### config.mk
export PLATFORM = ihp-sg13g2
export DESIGN_NAME = trap_ctrl
export DESIGN_NICKNAME = d
export VERILOG_FILES = /design/src/rtl/trap_ctrl.sv
export SDC_FILE = /design/constraint.sdc
export NUM_CORES = 1
export LEC_CHECK = 0
export BUFFER_PORTS_ARGS = -buffer_cell sg13g2_buf_1
export CAP_MARGIN = 15
export CORE_AREA = 20 20 174 177
export DETAILED_ROUTE_END_ITERATION = 8
export DIE_AREA = 0 0 194 197
export GPL_TIMING_DRIVEN = 1
export PLACE_DENSITY = 0.8
export REMOVE_ABC_BUFFERS = 1
export SLEW_MARGIN = 20
export SYNTH_ARGS = -nofsm -noshare
export SYNTH_HDL_FRONTEND = slang
export SYNTH_SLANG_ARGS = --single-unit
### constraint.sdc
create_clock -name clk -period 4.5 [get_ports clk]
set_clock_uncertainty 0.15 [all_clocks]
set_input_delay 1.125 -clock clk [delete_from_list [all_inputs] [get_ports clk]]
set_output_delay 1.125 -clock clk [all_outputs]
set_load 0.02 [all_outputs]
### src/rtl/trap_ctrl.sv
// Trap sequencer: arbitrates exceptions, MRET and machine interrupts, strobes the
// CSR file, flushes the pipeline and redirects fetch to the handler or to mepc.
module trap_ctrl #(
    parameter int SYNC_STAGES = 2,
    parameter bit VECTORED_EN = 1'b1
) (
    input  logic        clk,
    input  logic        nrst,
    input  logic        exc_valid,
    input  logic [31:0] exc_cause,
    input  logic [31:0] exc_pc,
    input  logic        mret_valid,
    input  logic        commit_valid,
    input  logic [31:0] commit_pc,
    input  logic        irq_ext,
    input  logic        irq_sw,
    input  logic        irq_timer,
    input  logic        csr_mie,
    input  logic [31:0] csr_mie_reg,
    input  logic [1:0]  csr_mtvec_mode,
    input  logic [29:0] csr_mtvec_base,
    input  logic [31:0] csr_mepc,
    output logic        csr_exception,
    output logic [31:0] csr_exception_cause,
    output logic [31:0] csr_exception_pc,
    output logic        csr_mret,
    output logic [2:0]  irq_pending,
    output logic        pipe_flush,
    output logic        redirect_valid,
    output logic [31:0] redirect_pc,
    input  logic        redirect_ready,
    output logic        trap_busy
);

    // Handshake: redirect_valid rises in REDIR and stays high with redirect_pc
    // stable until redirect_ready is sampled high on a rising clk edge.
    typedef enum logic [1:0] {
        IDLE  = 2'd0,
        TRAP  = 2'd1,
        RET   = 2'd2,
        REDIR = 2'd3
    } state_t;

    state_t state_q, state_d;

    logic [SYNC_STAGES-1:0] ext_sync_q;
    logic                   sw_q, timer_q;
    logic                   ext_sync;
    logic [31:0]            cause_q, epc_q, target_q;
    logic [31:0]            cause_d, epc_d, target_d;
    logic                   ext_en, sw_en, timer_en, irq_take;
    logic [31:0]            irq_code, base_addr, irq_target;
    logic                   unused_mie_bits;

    assign unused_mie_bits = ^{csr_mie_reg[31:12], csr_mie_reg[10:8],
                               csr_mie_reg[6:4], csr_mie_reg[2:0]};

    // irq_ext is asynchronous, the other two lines already belong to clk.
    always_ff @(posedge clk or negedge nrst) begin
        if (!nrst) begin
            ext_sync_q <= '0;
            sw_q       <= 1'b0;
            timer_q    <= 1'b0;
        end else begin
            ext_sync_q <= {ext_sync_q[SYNC_STAGES-2:0], irq_ext};
            sw_q       <= irq_sw;
            timer_q    <= irq_timer;
        end
    end

    assign ext_sync    = ext_sync_q[SYNC_STAGES-1];
    assign irq_pending = {ext_sync, timer_q, sw_q};

    assign ext_en   = ext_sync & csr_mie_reg[11];
    assign sw_en    = sw_q     & csr_mie_reg[3];
    assign timer_en = timer_q  & csr_mie_reg[7];
    assign irq_take = csr_mie & commit_valid & (ext_en | sw_en | timer_en);

    always_comb begin
        irq_code = 32'd7;
        if (ext_en) begin
            irq_code = 32'd11;
        end else if (sw_en) begin
            irq_code = 32'd3;
        end
    end

    assign base_addr  = {csr_mtvec_base, 2'b00};
    // Only mode 1 vectors; modes 2 and 3 fall back to direct.
    assign irq_target = (VECTORED_EN && (csr_mtvec_mode == 2'b01))
                        ? base_addr + {irq_code[29:0], 2'b00}
                        : base_addr;

    always_ff @(posedge clk or negedge nrst) begin
        if (!nrst) begin
            state_q  <= IDLE;
            cause_q  <= '0;
            epc_q    <= '0;
            target_q <= '0;
        end else begin
            state_q  <= state_d;
            cause_q  <= cause_d;
            epc_q    <= epc_d;
            target_q <= target_d;
        end
    end

    always_comb begin
        state_d  = state_q;
        cause_d  = cause_q;
        epc_d    = epc_q;
        target_d = target_q;
        case (state_q)
            IDLE: begin
                if (exc_valid) begin
                    state_d  = TRAP;
                    cause_d  = exc_cause;
                    epc_d    = exc_pc;
                    target_d = base_addr;
                end else if (mret_valid) begin
                    state_d  = RET;
                    target_d = csr_mepc;
                end else if (irq_take) begin
                    state_d  = TRAP;
                    cause_d  = 32'h8000_0000 | irq_code;
                    epc_d    = commit_pc;
                    target_d = irq_target;
                end
            end
            TRAP:    state_d = REDIR;
            RET:     state_d = REDIR;
            REDIR:   if (redirect_ready) state_d = IDLE;
            default: state_d = IDLE;
        endcase
    end

    // Cause/pc stay visible after TRAP; only the strobe qualifies them.
    assign csr_exception       = (state_q == TRAP);
    assign csr_mret            = (state_q == RET);
    assign pipe_flush          = (state_q == TRAP) || (state_q == RET);
    assign redirect_valid      = (state_q == REDIR);
    assign redirect_pc         = redirect_valid ? target_q : 32'h0;
    assign csr_exception_cause = cause_q;
    assign csr_exception_pc    = epc_q;
    assign trap_busy           = (state_q != IDLE);

endmodule
* Word level (Yosys, flattened, before mapping) *
Cells that the tools add are included.

storage, ports and cells
  bits in registers = 102
  input port bits = 202
  output and inout bits = 104
  word-level logic and storage cells = 49

operators by class
  add/subtract/negate cells = 1
  equality and inequality tests = 7
  multiplexer cells = 18
  bitwise operators = 7
  reductions and logical operators = 9

operators with widths
  cell                                                   count
  2-to-1 mux 32 bit                                      11
  adder 32 bit                                           1
  2-to-1 mux 2 bit                                       4
  one-hot mux 2 bit (3 select lines)                     1
  bitwise AND 1 bit                                      5
  equality test 2 x 1 -> 1 bit, second input constant    2
  equality test 2 bit, second input constant             2
  2-to-1 mux 4 bit                                       1
  inequality test 4 bit, second input constant           1
  AND reduction 2 bit                                    2
  nonzero test 2 bit                                     2
  2-to-1 mux 3 bit                                       1
  AND reduction 3 bit                                    1
  nonzero test 3 bit                                     1
  logical NOT 2 bit                                      1
  inequality test 2 x 1 -> 1 bit, second input constant  1
  inequality test 2 bit, second input constant           1
  bitwise OR 1 bit                                       2
  OR reduction 2 bit                                     1
  logical OR 1 bit                                       1

* Logic depth before layout (Yosys ltp) *
Gate-level depths: netlist of run 1.

  word-level depth = 8
  mapped depth = 9
  gate-level depth less buffers = 6

* Least setup slack after synthesis of run 1 *
Ideal clock, no wire load.

  path type = input port to flip-flop
  start point = input csr_mie_reg[11]
  end point = register cause_q[2], in the netlist csr_exception_cause[2]
  library setup time = 0.122 ns
  arrival time = 2.005 ns
  data required time = 4.228 ns
  setup slack = 2.223 ns
  cell stages on the path = 9
  buffers on the path = 4
  cell sequence = a22oi_1 buf_2 a21o_1 buf_4 o21ai_1 and2_1 buf_8 buf_8 mux2_1

on the way
  longest elaborated chain between the ends = 6
  elaborated cells on any way between the ends = 10
  classes of those cells = 4 x mux; 4 x bitwise; 2 x reduce/logical

ends and longest elaborated chain
  item                            RTL line  RTL
  start, declared                 19        input logic [31:0] csr_mie_reg,
  bitwise AND 1 bit (*)           74        assign ext_en = ext_sync & csr_mie_reg[11];
  bitwise OR 1 bit (2 in series)  77        assign irq_take = csr_mie & commit_valid & (ext_en | sw_en | timer_en);
  bitwise AND 1 bit               77
  nonzero test 2 bit (no line)    -
  AND reduction 3 bit (no line)   -
  end signal, assigned            102       cause_q <= cause_d;
  end, declared                   49        logic [31:0] cause_q, epc_q, target_q;

Mark *: on every way between the ends. The rest lies on a longest branch, timed or not. The select of a mux whose other input is x is not followed.
A chain may end at the register's enable or synchronous reset.

* Worst setup path in the final report of run 1 *
  start point = input csr_mie_reg[11]
  end point = register cause_q[9], in the netlist csr_exception_cause[9]

on the way
  longest elaborated chain between the ends = 6

ends and longest elaborated chain
  item                            RTL line
  bitwise AND 1 bit               74
  bitwise OR 1 bit (2 in series)  77
  bitwise AND 1 bit               77
  nonzero test 2 bit (no line)    -
  AND reduction 3 bit (no line)   -

No other way between the ends.

==> results of run 1 <==
## sequential cells by signal, summed over array words and instances (netlist names)
| name | cells |
|---|---|
| csr_exception_cause | 32 |
| csr_exception_pc | 32 |
| target_q | 32 |
| ext_sync_q | 2 |
| state_q | 2 |
| sw_q | 1 |
| timer_q | 1 |
## cell type report
| type | instances | area share (%) |
|---|---|---|
| clock buffer | 17 | 5.25 |
| clock inverter | 10 | 0.381 |
| inverter | 63 | 2.45 |
| multi-input combinational | 508 | 38.9 |
| sequential | 102 | 35.0 |
| timing repair buffer | 354 | 18.0 |
## cells in the mapped netlist, types with 2 or more instances
library cell,number
buf_4,12
o21ai_1,74
nand2_1,66
or2_1,11
mux2_1,76
a22oi_1,23
nor2b_1,5
nor2_2,3
and3_1,11
a21o_1,4
a221oi_1,11
nand4_1,26
nor4_2,3
nor3_1,25
and2_1,44
buf_2,17
nand3_1,31
buf_1,21
inv_1,61
or4_1,7
dfrbpq_1,102
nand2b_1,14
nor2_1,15
or3_1,2
a21oi_1,24
and4_1,6
nor4_1,17
buf_8,11
## per-stage QoR
stage | worst slack (ns) | hold slack [ns] | utilization [%] | area [um2]
floorplan | 1.52 | 0.0336 | - | 10900
global placement | 1.30 | 0.0351 | 58.0 | 13500
detailed placement | 1.29 | 0.0342 | 58.0 | 13500
CTS | 1.59 | 0.0431 | 61.5 | 14300
global route | 1.41 | 0.0469 | 61.5 | 14300
finish | 1.53 | 0.0427 | 61.5 | 14300
## critical path, delay by kind of cell
family                 cells  cell delay [ns]
AO/OA/AOI/OAI              4             0.71
AND/OR/NAND/NOR            1             0.23
buffers and inverters      5             0.94
## layout by cell type (no fill, tap or decap), types with 6 or more instances in the layout
| master | n |
|---|---|
| buf_1 | 353 |
| dfrbpq_1 | 102 |
| mux2_1 | 76 |
| o21ai_1 | 74 |
| inv_1 | 71 |
| nand2_1 | 66 |
| and2_1 | 44 |
| nand3_1 | 31 |
| nand4_1 | 26 |
| nor3_1 | 25 |
| a21oi_1 | 24 |
| a22oi_1 | 23 |
| nor4_1 | 17 |
| buf_16 | 16 |
| nor2_1 | 15 |
| nand2b_1 | 14 |
| or2_1 | 11 |
| and3_1 | 11 |
| a221oi_1 | 11 |
| or4_1 | 7 |
| and4_1 | 6 |
## cells by family after synthesis
| kind of cell | Yosys count | share of synthesized area, % |
|---|---|---|
| DFF | 102 | 42.8 |
| AOI/OAI and AO/OA | 138 | 11.8 |
| xor gates and xnor gates | 1 | 0.124 |
| muxes | 76 | 11.8 |
| and+or+nand+nor | 293 | 23.8 |
| buffers and inverters | 125 | 9.72 |
## routing by layer
layer	wire [um]	GRT usage, %	part of all wire (%)
Metal3	16000	19.0	50
Metal4	1250	0.126	3.9
Metal5	6	0	0.019
Metal2	14800	25.5	46
## final timing paths
| check | startpoint | cells after the start | slack [ns] | endpoint |
|---|---|---|---|---|
| max | csr_mie_reg[11] | 10 | 1.53 | csr_exception_cause[9]$_DFFE_PN0P_ |
| min | ext_sync_q[0]$_DFF_PN0_ | 0 | 0.04 | ext_sync_q[1]$_DFF_PN0_ |
| max reg2reg | ext_sync_q[1]$_DFF_PN0_ | 9 | 2.22 | csr_exception_cause[9]$_DFFE_PN0P_ |
| min reg2reg | ext_sync_q[0]$_DFF_PN0_ | 0 | 0.04 | ext_sync_q[1]$_DFF_PN0_ |
| max in group asynchronous | nrst | 5 | 2.28 | csr_exception_pc[5]$_DFFE_PN0P_ |
| min in group asynchronous | nrst | 1 | 1.00 | target_q[26]$_DFFE_PN0P_ |
## where the power goes
part | internal, mW | switching, mW
combinational | 0.458 | 0.736
sequential | 1.81 | 0.135
clock | 0.539 | 0.276
total | 2.80 | 1.15
==> qor.yml, run 1 <==
outcome:
  status: "finished, violations left"
  violations: "max-fanout violations"
clock_tree:
  clk_pin_slew_ns: 0.03
  cts_buffers: 17
  h-tree-depth: 4
  postCtsSetupRepairBufs: 0
  postCtsHoldBufs: 0
  cts_tree: "built"
  clock_latency_ns: 0.30
  clk_path_buf_depth: 2
  cts.sink_count: 102
  cts-resized-gates: 0
  cts_root_buf: "buf_8"
drt:
  vias_per_cell: 6.18
  drc: 0
  vias: 6511
  dr.first_iter.drc_count: 382
  wl_per_cell_um: 30.4
  totalWireLength_um: 32000
  drt-pass1-iter-count: 5
  antenna_left: 0
timing:
  max_clock_freq_ghz: 0.337
  report.final.slew_viol_count: 0
  drv_fanout: 1
  hold_viol: 0
  timing.slew.headroom_pct: 80.8
  setup_tns_ns: 0
  tightest_slew_ns: 0.482
  period_needed_ns: 2.97
  rsz0062_at_grt: "false"
  setup_viol: 0
  timing.final.crit_share_pct: 66.0
power:
  p_leak_nw: 645
  power_mw: 3.95
  p_per_area_nw_per_um2: 277
  ir_worst_vdd_mv: 3.69
worst_setup_path:
  required_ns: 4.52
  cp-end-kind: "flop"
  crit_slowest_cell: "a21o_1"
  crit_top_cell: "buf_1"
  critPathLaunchType: "input port"
  path_cells: "buf_1, a22oi_1, a21o_1, o21ai_1, and2_1, buf_1, buf_1, buf_1, buf_1, o21ai_1"
  cp_max_fo: 8
  arrival_ns: 2.99
  critical_path.max_stage_delay_ns: 0.23
  worst-setup-path-type: "input port to flop"
layout:
  stdcell_count: 1054
  multi_input_area_um2: 5560
  area_growth_pct: 22.2
  nFillCells: 1207
  diodes: 0
  layout-drive-gt1-share_pct: 3.32
  fin_nets: 1248
  seq_area_um2: 5000
logic_synthesis:
  yosysSeqAreaShare_pct: 42.8
  ys_ff_latch: 102
  yosys.area.top_type: "dfrbpq_1"
  yosysWarnings: 1
  synth_flop_cell: "dfrbpq_1"
  avgSynthCellArea_um2: 15.9
  syn_inst: 735
  synth_area_leaders: "dfrbpq_1 (43%), mux2_1 (12%), o21ai_1 (5.7%), nand2_1 (4.1%), and2_1 (3.4%)"
  synth_top_cell_area_share_pct: 42.8
  ys_types: 41
  netlist_area_um2: 11700
global_route:
  first_global_vias: 6534
  grt_pass1_wl_um: 47200
  grtUsageTotal_pct: 11.0
  antenna_found_initial: 0
  grt_max_degree: 17
  gr-total-overflow: 0
die:
  core.rowCount: 40
  core_um2: 23200
  die_x_um: 194
  initial_core_util_pct: 50.3
  die_area_um2: 38200
  ios: 306
  die_h_um: 197
  nWellTaps: 0
min_path:
  hold_class: "flop to flop"
job:
  cap_violations: 0
placed_design:
  gp_congestion: 0.583
  portBuffers: 276
  dp_hpwl_um: 26100
  dpl.cell_count: 1027
Power figures use the tool's default switching activity.
==> run 2, diff against run 1 <==
==> constraint.sdc (replaced) <==
create_clock -name clk -period 2.85 [get_ports clk]
set_clock_uncertainty 0.15 [all_clocks]
set_input_delay 0.7125 -clock clk [delete_from_list [all_inputs] [get_ports clk]]
set_output_delay 0.7125 -clock clk [all_outputs]
set_load 0.02 [all_outputs]
==> qor.yml, run 2 (synthesis results as in run 1) <==
outcome:
  status: "finished, violations left"
  violations: "max-fanout violations"
drt:
  totalWireLength_um: 32300  # +0.89%
  drc: 0  # unchanged
  antenna_left: 0  # unchanged
  metal4_length_um: 1280  # +2.4%
  wl_per_cell_um: 30.3  # -0.15%
  dr.max_layer_used: "Metal5"
  vias_per_cell: 6.17  # -0.15%
  dr.first_iter.drc_count: 370  # -3.1%
  metal2_length_um: 15100  # +2.1%
  vias: 6569  # +0.89%
  drt-pass1-iter-count: 5  # unchanged
  dr_wl_metal3_um: 15900  # -0.44%
clock_tree:
  cts_tree: "built"
  clk_path_buf_depth: 2  # unchanged
  clk_pin_slew_ns: 0.03  # about the same
  h-tree-depth: 4  # unchanged
  clock_latency_ns: 0.30  # about the same
  cts_root_buf: "buf_8"
  postCtsSetupRepairBufs: 0  # unchanged
  cts_buffers: 17  # unchanged
  cts.sink_count: 102  # unchanged
  postCtsHoldBufs: 0  # unchanged
  cts-resized-gates: 0  # unchanged
layout:
  final_cell_mix: "buf_1 (356), dfrbpq_1 (102), mux2_1 (76), o21ai_1 (74), inv_1 (71)"
  diodes: 0  # unchanged
  fin_nets: 1259  # +0.88%
  fin_area_um2: 14400  # +0.66%
  mostFrequentLayoutCell: "buf_1"
  layout-drive-gt1-share_pct: 4.04  # +0.72 points
  final_util_pct: 61.9  # +0.41 points
  nFillCells: 1196  # -0.91%
  area_growth_pct: 23.0
  stdcell_count: 1065  # +1.0%
worst_setup_path:
  worst-setup-path-type: "flop to output port"
  crit_top_cell: "buf_1"
  arrival_ns: 1.31  # -1.68 ns
  cp_max_fo: 8  # unchanged
  critPathLaunchType: "flop"
  critical_path.max_stage_delay_ns: 0.21  # -0.02 ns
  path_cells: "and2_1, buf_1, buf_1, and2_1, buf_1"
  crit_slowest_cell: "dfrbpq_1"
  cp-end-kind: "output port"
  required_ns: 1.99  # -2.53 ns
power:
  p_per_area_nw_per_um2: 435  # +57%
  p_leak_nw: 641  # -0.57%
  ir_worst_vdd_mv: 6.61  # +79%
  power_mw: 6.26  # +58%
timing:
  report.final.slew_viol_count: 0  # unchanged
  setup_viol: 0  # unchanged
  timing.slew.headroom_pct: 82.0  # +1.2 points
  timing.final.crit_share_pct: 76.3
  max_clock_freq_ghz: 0.460
  period_needed_ns: 2.17
  setup_tns_ns: 0  # unchanged
  tightest_slew_ns: 0.452  # -0.0298 ns
  rsz0062_at_grt: "false"
  drv_fanout: 1  # unchanged
  hold_viol: 0  # unchanged
placed_design:
  dpl.cell_count: 1038  # +1.1%
  gp_congestion: 0.584  # +0.10%
  dp_hpwl_um: 26800  # +2.5%
  portBuffers: 276  # unchanged
  placed_area_um2: 13600  # +0.70%
global_route:
  grt_pass1_wl_um: 47300  # +0.33%
  grtUsageTotal_pct: 11.0  # about the same
  grt_max_degree: 17  # unchanged
  first_global_vias: 6519  # -0.23%
  antenna_found_initial: 0  # unchanged
  gr-total-overflow: 0  # unchanged
die:
  nWellTaps: 0  # unchanged
  die_h_um: 197  # unchanged
  initial_core_util_pct: 50.3  # unchanged
  core.rowCount: 40  # unchanged
  ios: 306  # unchanged
  die_x_um: 194  # unchanged
  die_area_um2: 38200  # unchanged
  core_um2: 23200  # unchanged
min_path:
  hold_class: "flop to flop"
job:
  cap_violations: 0  # unchanged
-- run 2: through the flow --
stage               hold WS [ns]  setup WS (ns)
floorplan                 0.0336          0.287
global placement          0.0342          0.507
detailed placement        0.0356          0.480
CTS                       0.0443          0.607
global route              0.0523          0.551
finish                    0.0430          0.676
-- run 2: power breakdown --
part           total [mW]  switching (mW)  internal, mW
clock network        1.28           0.430         0.851
registers            3.07           0.219          2.85
logic                1.90            1.17         0.731
total                6.26            1.82          4.44
-- run 2: area by class of cell --
type | instances | area, um2 | share of cell area, %
Sequential cell | 102 | 5000 | 34.8
Clock inverter | 10 | 54.4 | 0.379
Clock buffer | 17 | 749 | 5.21
Timing Repair Buffer | 365 | 2670 | 18.5
Multi-Input combinational cell | 508 | 5560 | 38.7
Inverter | 63 | 350 | 2.44
-- run 2: worst paths after layout --
check,start,endpoint,slack (ns),depth (start not counted)
min in group asynchronous,nrst,target_q[19]$_DFFE_PN0P_,0.62,1
min reg2reg,ext_sync_q[0]$_DFF_PN0_,ext_sync_q[1]$_DFF_PN0_,0.04,0
min,ext_sync_q[0]$_DFF_PN0_,ext_sync_q[1]$_DFF_PN0_,0.04,0
max reg2reg,ext_sync_q[1]$_DFF_PN0_,csr_exception_pc[11]$_DFFE_PN0P_,1.08,7
max in group asynchronous,nrst,csr_exception_pc[28]$_DFFE_PN0P_,1.31,4
max,state_q[1]$_DFFE_PN0P_,redirect_pc[10],0.68,5
-- run 2: per-layer routing --
metal / up-vias / global-route usage (%)
Metal1: 3309 / -
Metal2: 3046 / 25.8
Metal3: 212 / 18.4
Metal4: 2 / 0.528
Metal5: - / 0
-- run 2: critical path: cells and delay by family (launching register included) --
kind	cells	cell delay (ns)
flops	1	0.21
buf+inv	3	0.51
simple gates	2	0.29
==> run 3, diff against run 2 <==
--- a/config.mk
+++ b/config.mk
@@ -5,13 +5,14 @@
 export SDC_FILE = /design/constraint.sdc
 export NUM_CORES = 1
 export LEC_CHECK = 0
+export ABC_AREA = 1
 export BUFFER_PORTS_ARGS = -buffer_cell sg13g2_buf_1
 export CAP_MARGIN = 15
-export CORE_AREA = 20 20 174 177
+export CORE_AREA = 20 20 173 176
 export DETAILED_ROUTE_END_ITERATION = 8
-export DIE_AREA = 0 0 194 197
+export DIE_AREA = 0 0 193 196
 export GPL_TIMING_DRIVEN = 1
-export PLACE_DENSITY = 0.8
+export PLACE_DENSITY = 0.75
 export REMOVE_ABC_BUFFERS = 1
 export SLEW_MARGIN = 20
 export SYNTH_ARGS = -nofsm -noshare
==> constraint.sdc (replaced) <==
create_clock -name clk -period 1.96 [get_ports clk]
set_clock_uncertainty 0.15 [all_clocks]
set_input_delay 0.49 -clock clk [delete_from_list [all_inputs] [get_ports clk]]
set_output_delay 0.49 -clock clk [all_outputs]
set_load 0.02 [all_outputs]
==> qor.yml, run 3 <==
drt:
  wl_per_cell_um: 25.2  # -17%
  totalWireLength_um: 26400  # -18%
  vias_per_cell: 5.38  # -13%
  drc: 0  # unchanged
  dr.first_iter.drc_count: 284  # -23%
  drt-pass1-iter-count: 4  # -1
  vias: 5628  # -14%
  antenna_left: 0  # unchanged
logic_synthesis:
  yosysSeqAreaShare_pct: 50.7  # +7.9 points
  synth_common_cells: "o21ai_1 (109), dfrbpq_1 (102), nand2_1 (93)"
  yosys.area.top_type: "dfrbpq_1"
  synth_flop_cell: "dfrbpq_1"
  netlist_area_um2: 9860  # -16%
  muxShareOfSynthArea_pct: 0  # -12 points
  synth_comb_area_leader: "simple AND/OR/NAND/NOR gates"
  ys_ff_latch: 102  # unchanged
  synth_top_cell_area_share_pct: 50.7  # +7.9 points
  synth_area_leaders: "dfrbpq_1 (51%), o21ai_1 (10%), nand2_1 (6.8%), inv_1 (4.7%), nand2b_1 (4.5%)"
  yosysMostFrequentCell: "o21ai_1"
  syn_inst: 671  # -8.7%
  synth_xor_area_share_pct: 0.294  # +0.17 points
  avgSynthCellArea_um2: 14.7  # -7.6%
  ys_types: 32  # -22%
  synth-simple-area-share_pct: 22.1  # -1.7 points
  synth_compound_area_share_pct: 18.3  # +6.5 points
  yosysWarnings: 1  # unchanged
timing:
  setup_viol: 0  # unchanged
  max_clock_freq_ghz: 0.563
  report.final.slew_viol_count: 0  # unchanged
  tightest_slew_ns: 0.239  # -0.213 ns
  timing.slew.headroom_pct: 90.5  # +8.5 points
  timing.final.crit_share_pct: 90.6
  whs_ns: 0.0466  # +0.00359 ns
  hold_viol: 0  # unchanged
  period_needed_ns: 1.78
  drv_fanout: 1  # unchanged
  rsz0062_at_grt: "false"
global_route:
  antenna_found_initial: 0  # unchanged
  grt_max_degree: 17  # unchanged
  grt_pass1_wl_um: 39900  # -16%
  busiest_layer: "Metal2"
  first_global_vias: 5722  # -12%
  metal2_usage_pct: 23.2  # -2.6 points
  gr-total-overflow: 0  # unchanged
  grt_use_metal3_pct: 14.8  # -3.6 points
  use_metal4_pct: 0  # -0.53 points
  grtUsageTotal_pct: 9.31  # -1.7 points
layout:
  fin_nets: 1241  # -1.4%
  final_cell_mix: "buf_1 (372), o21ai_1 (109), dfrbpq_1 (102), inv_1 (95), nand2_1 (92)"
  nFillCells: 1346  # +13%
  area_growth_pct: 34.4
  seq_area_um2: 5000  # unchanged
  mostFrequentLayoutCell: "buf_1"
  diodes: 0  # unchanged
  multi_input_area_um2: 4010  # -28%
  fin_area_um2: 13300  # -7.8%
  layout-drive-gt1-share_pct: 5.73  # +1.7 points
power:
  power_frac_comb_pct: 29.7  # -0.7 points
  p_clk_share_pct: 20.9  # +0.4 points
  p_per_area_nw_per_um2: 666  # +53%
  p_int_mw: 6.24  # +41%
  ir_worst_vdd_mv: 12.2  # +84%
  switching_share_pct: 29.3  # +0.17 points
  power_switching_mw: 2.58  # +42%
  pwr-share-seq_pct: 49.4  # +0.3 points
  p_leak_nw: 677  # +5.6%
worst_setup_path:
  critical_path.max_stage_delay_ns: 0.17  # -0.04 ns
  path_cells: "buf_1, nand2_1, nand2_2, nand2_2, nand2_2, nand3_1, nand3_1, nor3_2, nand3_1, buf_4, inv_8, nand3_1, nand2b_1, nand3_1, a22oi_1"
  timing.rr.start: "ext_sync_q[1]$_DFF_PN0_"
  crit_top_cell: "nand3_1"
  crit_family: "simple AND/OR/NAND/NOR gates"
  r2r-end: "target_q[21]$_DFFE_PN0P_"
  critPathCapture: "target_q[21]$_DFFE_PN0P_"
  required_ns: 1.97  # -0.02 ns
  cp_max_fo: 5  # -3
  arrival_ns: 1.78  # +0.47 ns
  cp-end-kind: "flop"
  critPathLaunchType: "input port"
  critPathBufInv: 3  # unchanged
  r2r_slack_ns: 0.26  # -0.82 ns
  crit_start: "csr_mie_reg[3]"
  worst-path-stages: 15  # +10
  worst-setup-path-type: "input port to flop"
  reg2reg_depth: 13  # +6
  crit_slowest_cell: "nand3_1"
clock_tree:
  cts_root_buf: "buf_8"
  clk_path_buf_depth: 2  # unchanged
  cts.sink_count: 102  # unchanged
  cts_tree: "built"
  clock_latency_ns: 0.29  # about the same
  postCtsSetupRepairBufs: 0  # unchanged
  cts_buffers: 17  # unchanged
  h-tree-depth: 4  # unchanged
  clk_pin_slew_ns: 0.03  # about the same
min_path:
  worstHoldStart: "ext_sync_q[0]$_DFF_PN0_"
  hold_class: "flop to flop"
placed_design:
  dp_hpwl_um: 22600  # -16%
  portBuffers: 276  # unchanged
  placed_area_um2: 12400  # -8.3%
  gp_congestion: 0.590  # +1.0%
die:
  die_h_um: 196  # -0.51%
  nWellTaps: 0  # unchanged
  core.rowCount: 40  # unchanged
  die_area_um2: 37800  # -1.0%
  core_um2: 23100  # -0.62%
  ios: 306  # unchanged
  initial_core_util_pct: 42.7  # -7.6 points
  die_x_um: 193  # -0.52%
job:
  cap_violations: 0  # unchanged
outcome:
  status: "finished, violations left"
  violations: "max-fanout violations"
## run 3: cell types whose count changed after synthesis, sizes merged, moves of 16 or more
cell    before  now
and2        44    1
a221oi      11   27
nor2        18   51
o21ai       74  109
nand2       67  101
nand2b      15   50
mux2        76    0
inv         63   88
nor4        20    1
buf         62   42
nand4       26    5
nor3        26    3
## run 3: cell families after synthesis
| family | after synthesis |
|---|---|
| AO/OA/AOI/OAI | 175 |
| XOR/XNOR | 2 |
| buffers and inverters | 131 |
| flip-flops | 102 |
| AND/OR/NAND/NOR | 261 |
## run 3: stage by stage
stage / power (mW) / utilization [%] / worst slack [ns] / std cells / TNS [ns]
6_report: 8.82 / 57.4 / 0.185 / 1047 / 0
5_1_grt: 9.28 / 57.4 / 0.0656 / 1047 / 0
4_1_cts: 8.90 / 57.4 / 0.0792 / 1047 / 0
3_5_place_dp: 7.04 / 53.9 / -0.0799 / 1020 / -0.571
3_3_place_gp: 6.97 / 53.9 / -0.0411 / 1020 / -0.203
2_1_floorplan: 5.85 / - / -0.853 / 628 / -61.49
## run 3: power groups by stage
stage                     sequential, mW  clock (mW)  combinational, mW
after CTS                           4.37        1.88               2.66
final                               4.36        1.84               2.62
after global placement              4.36           0               2.61
after global routing                4.43        1.96               2.89
after detailed placement            4.37           0               2.66
after floorplan                     4.69           0               1.16
## run 3: timing repair
item                                    in CTS  in global routing
endpoints found under the setup margin       0                  7
gates resized for setup                      0                  1
hold buffers                                 0                  0
## run 3: worst min path at each step
stage                                          to  slack (ns)  cells past startpoint
final                     ext_sync_q[1]$_DFF_PN0_        0.05                      0
after floorplan           ext_sync_q[1]$_DFF_PN0_        0.03                      0
after CTS                 ext_sync_q[1]$_DFF_PN0_        0.05                      0
after global routing      ext_sync_q[1]$_DFF_PN0_        0.05                      0
after global placement    ext_sync_q[1]$_DFF_PN0_        0.04                      0
after detailed placement  ext_sync_q[1]$_DFF_PN0_        0.04                      0
## run 3: layer usage
layer | part of all wire, % | wire length [um] | up-vias
Metal3 | 44 | 11600 | 88
Metal5 | 0 | 0 | -
Metal4 | 2.7 | 705 | 0
Metal1 | - | - | 3053
Metal2 | 53 | 14100 | 2487
## run 3: final cells by class
type                    instances  area share, %
clock inverters                10          0.411
flip-flops and latches        102           37.7
clock buffers                  17           5.65
repair buffers                392           22.2
multi-input cells             438           30.3
inverters                      88           3.74
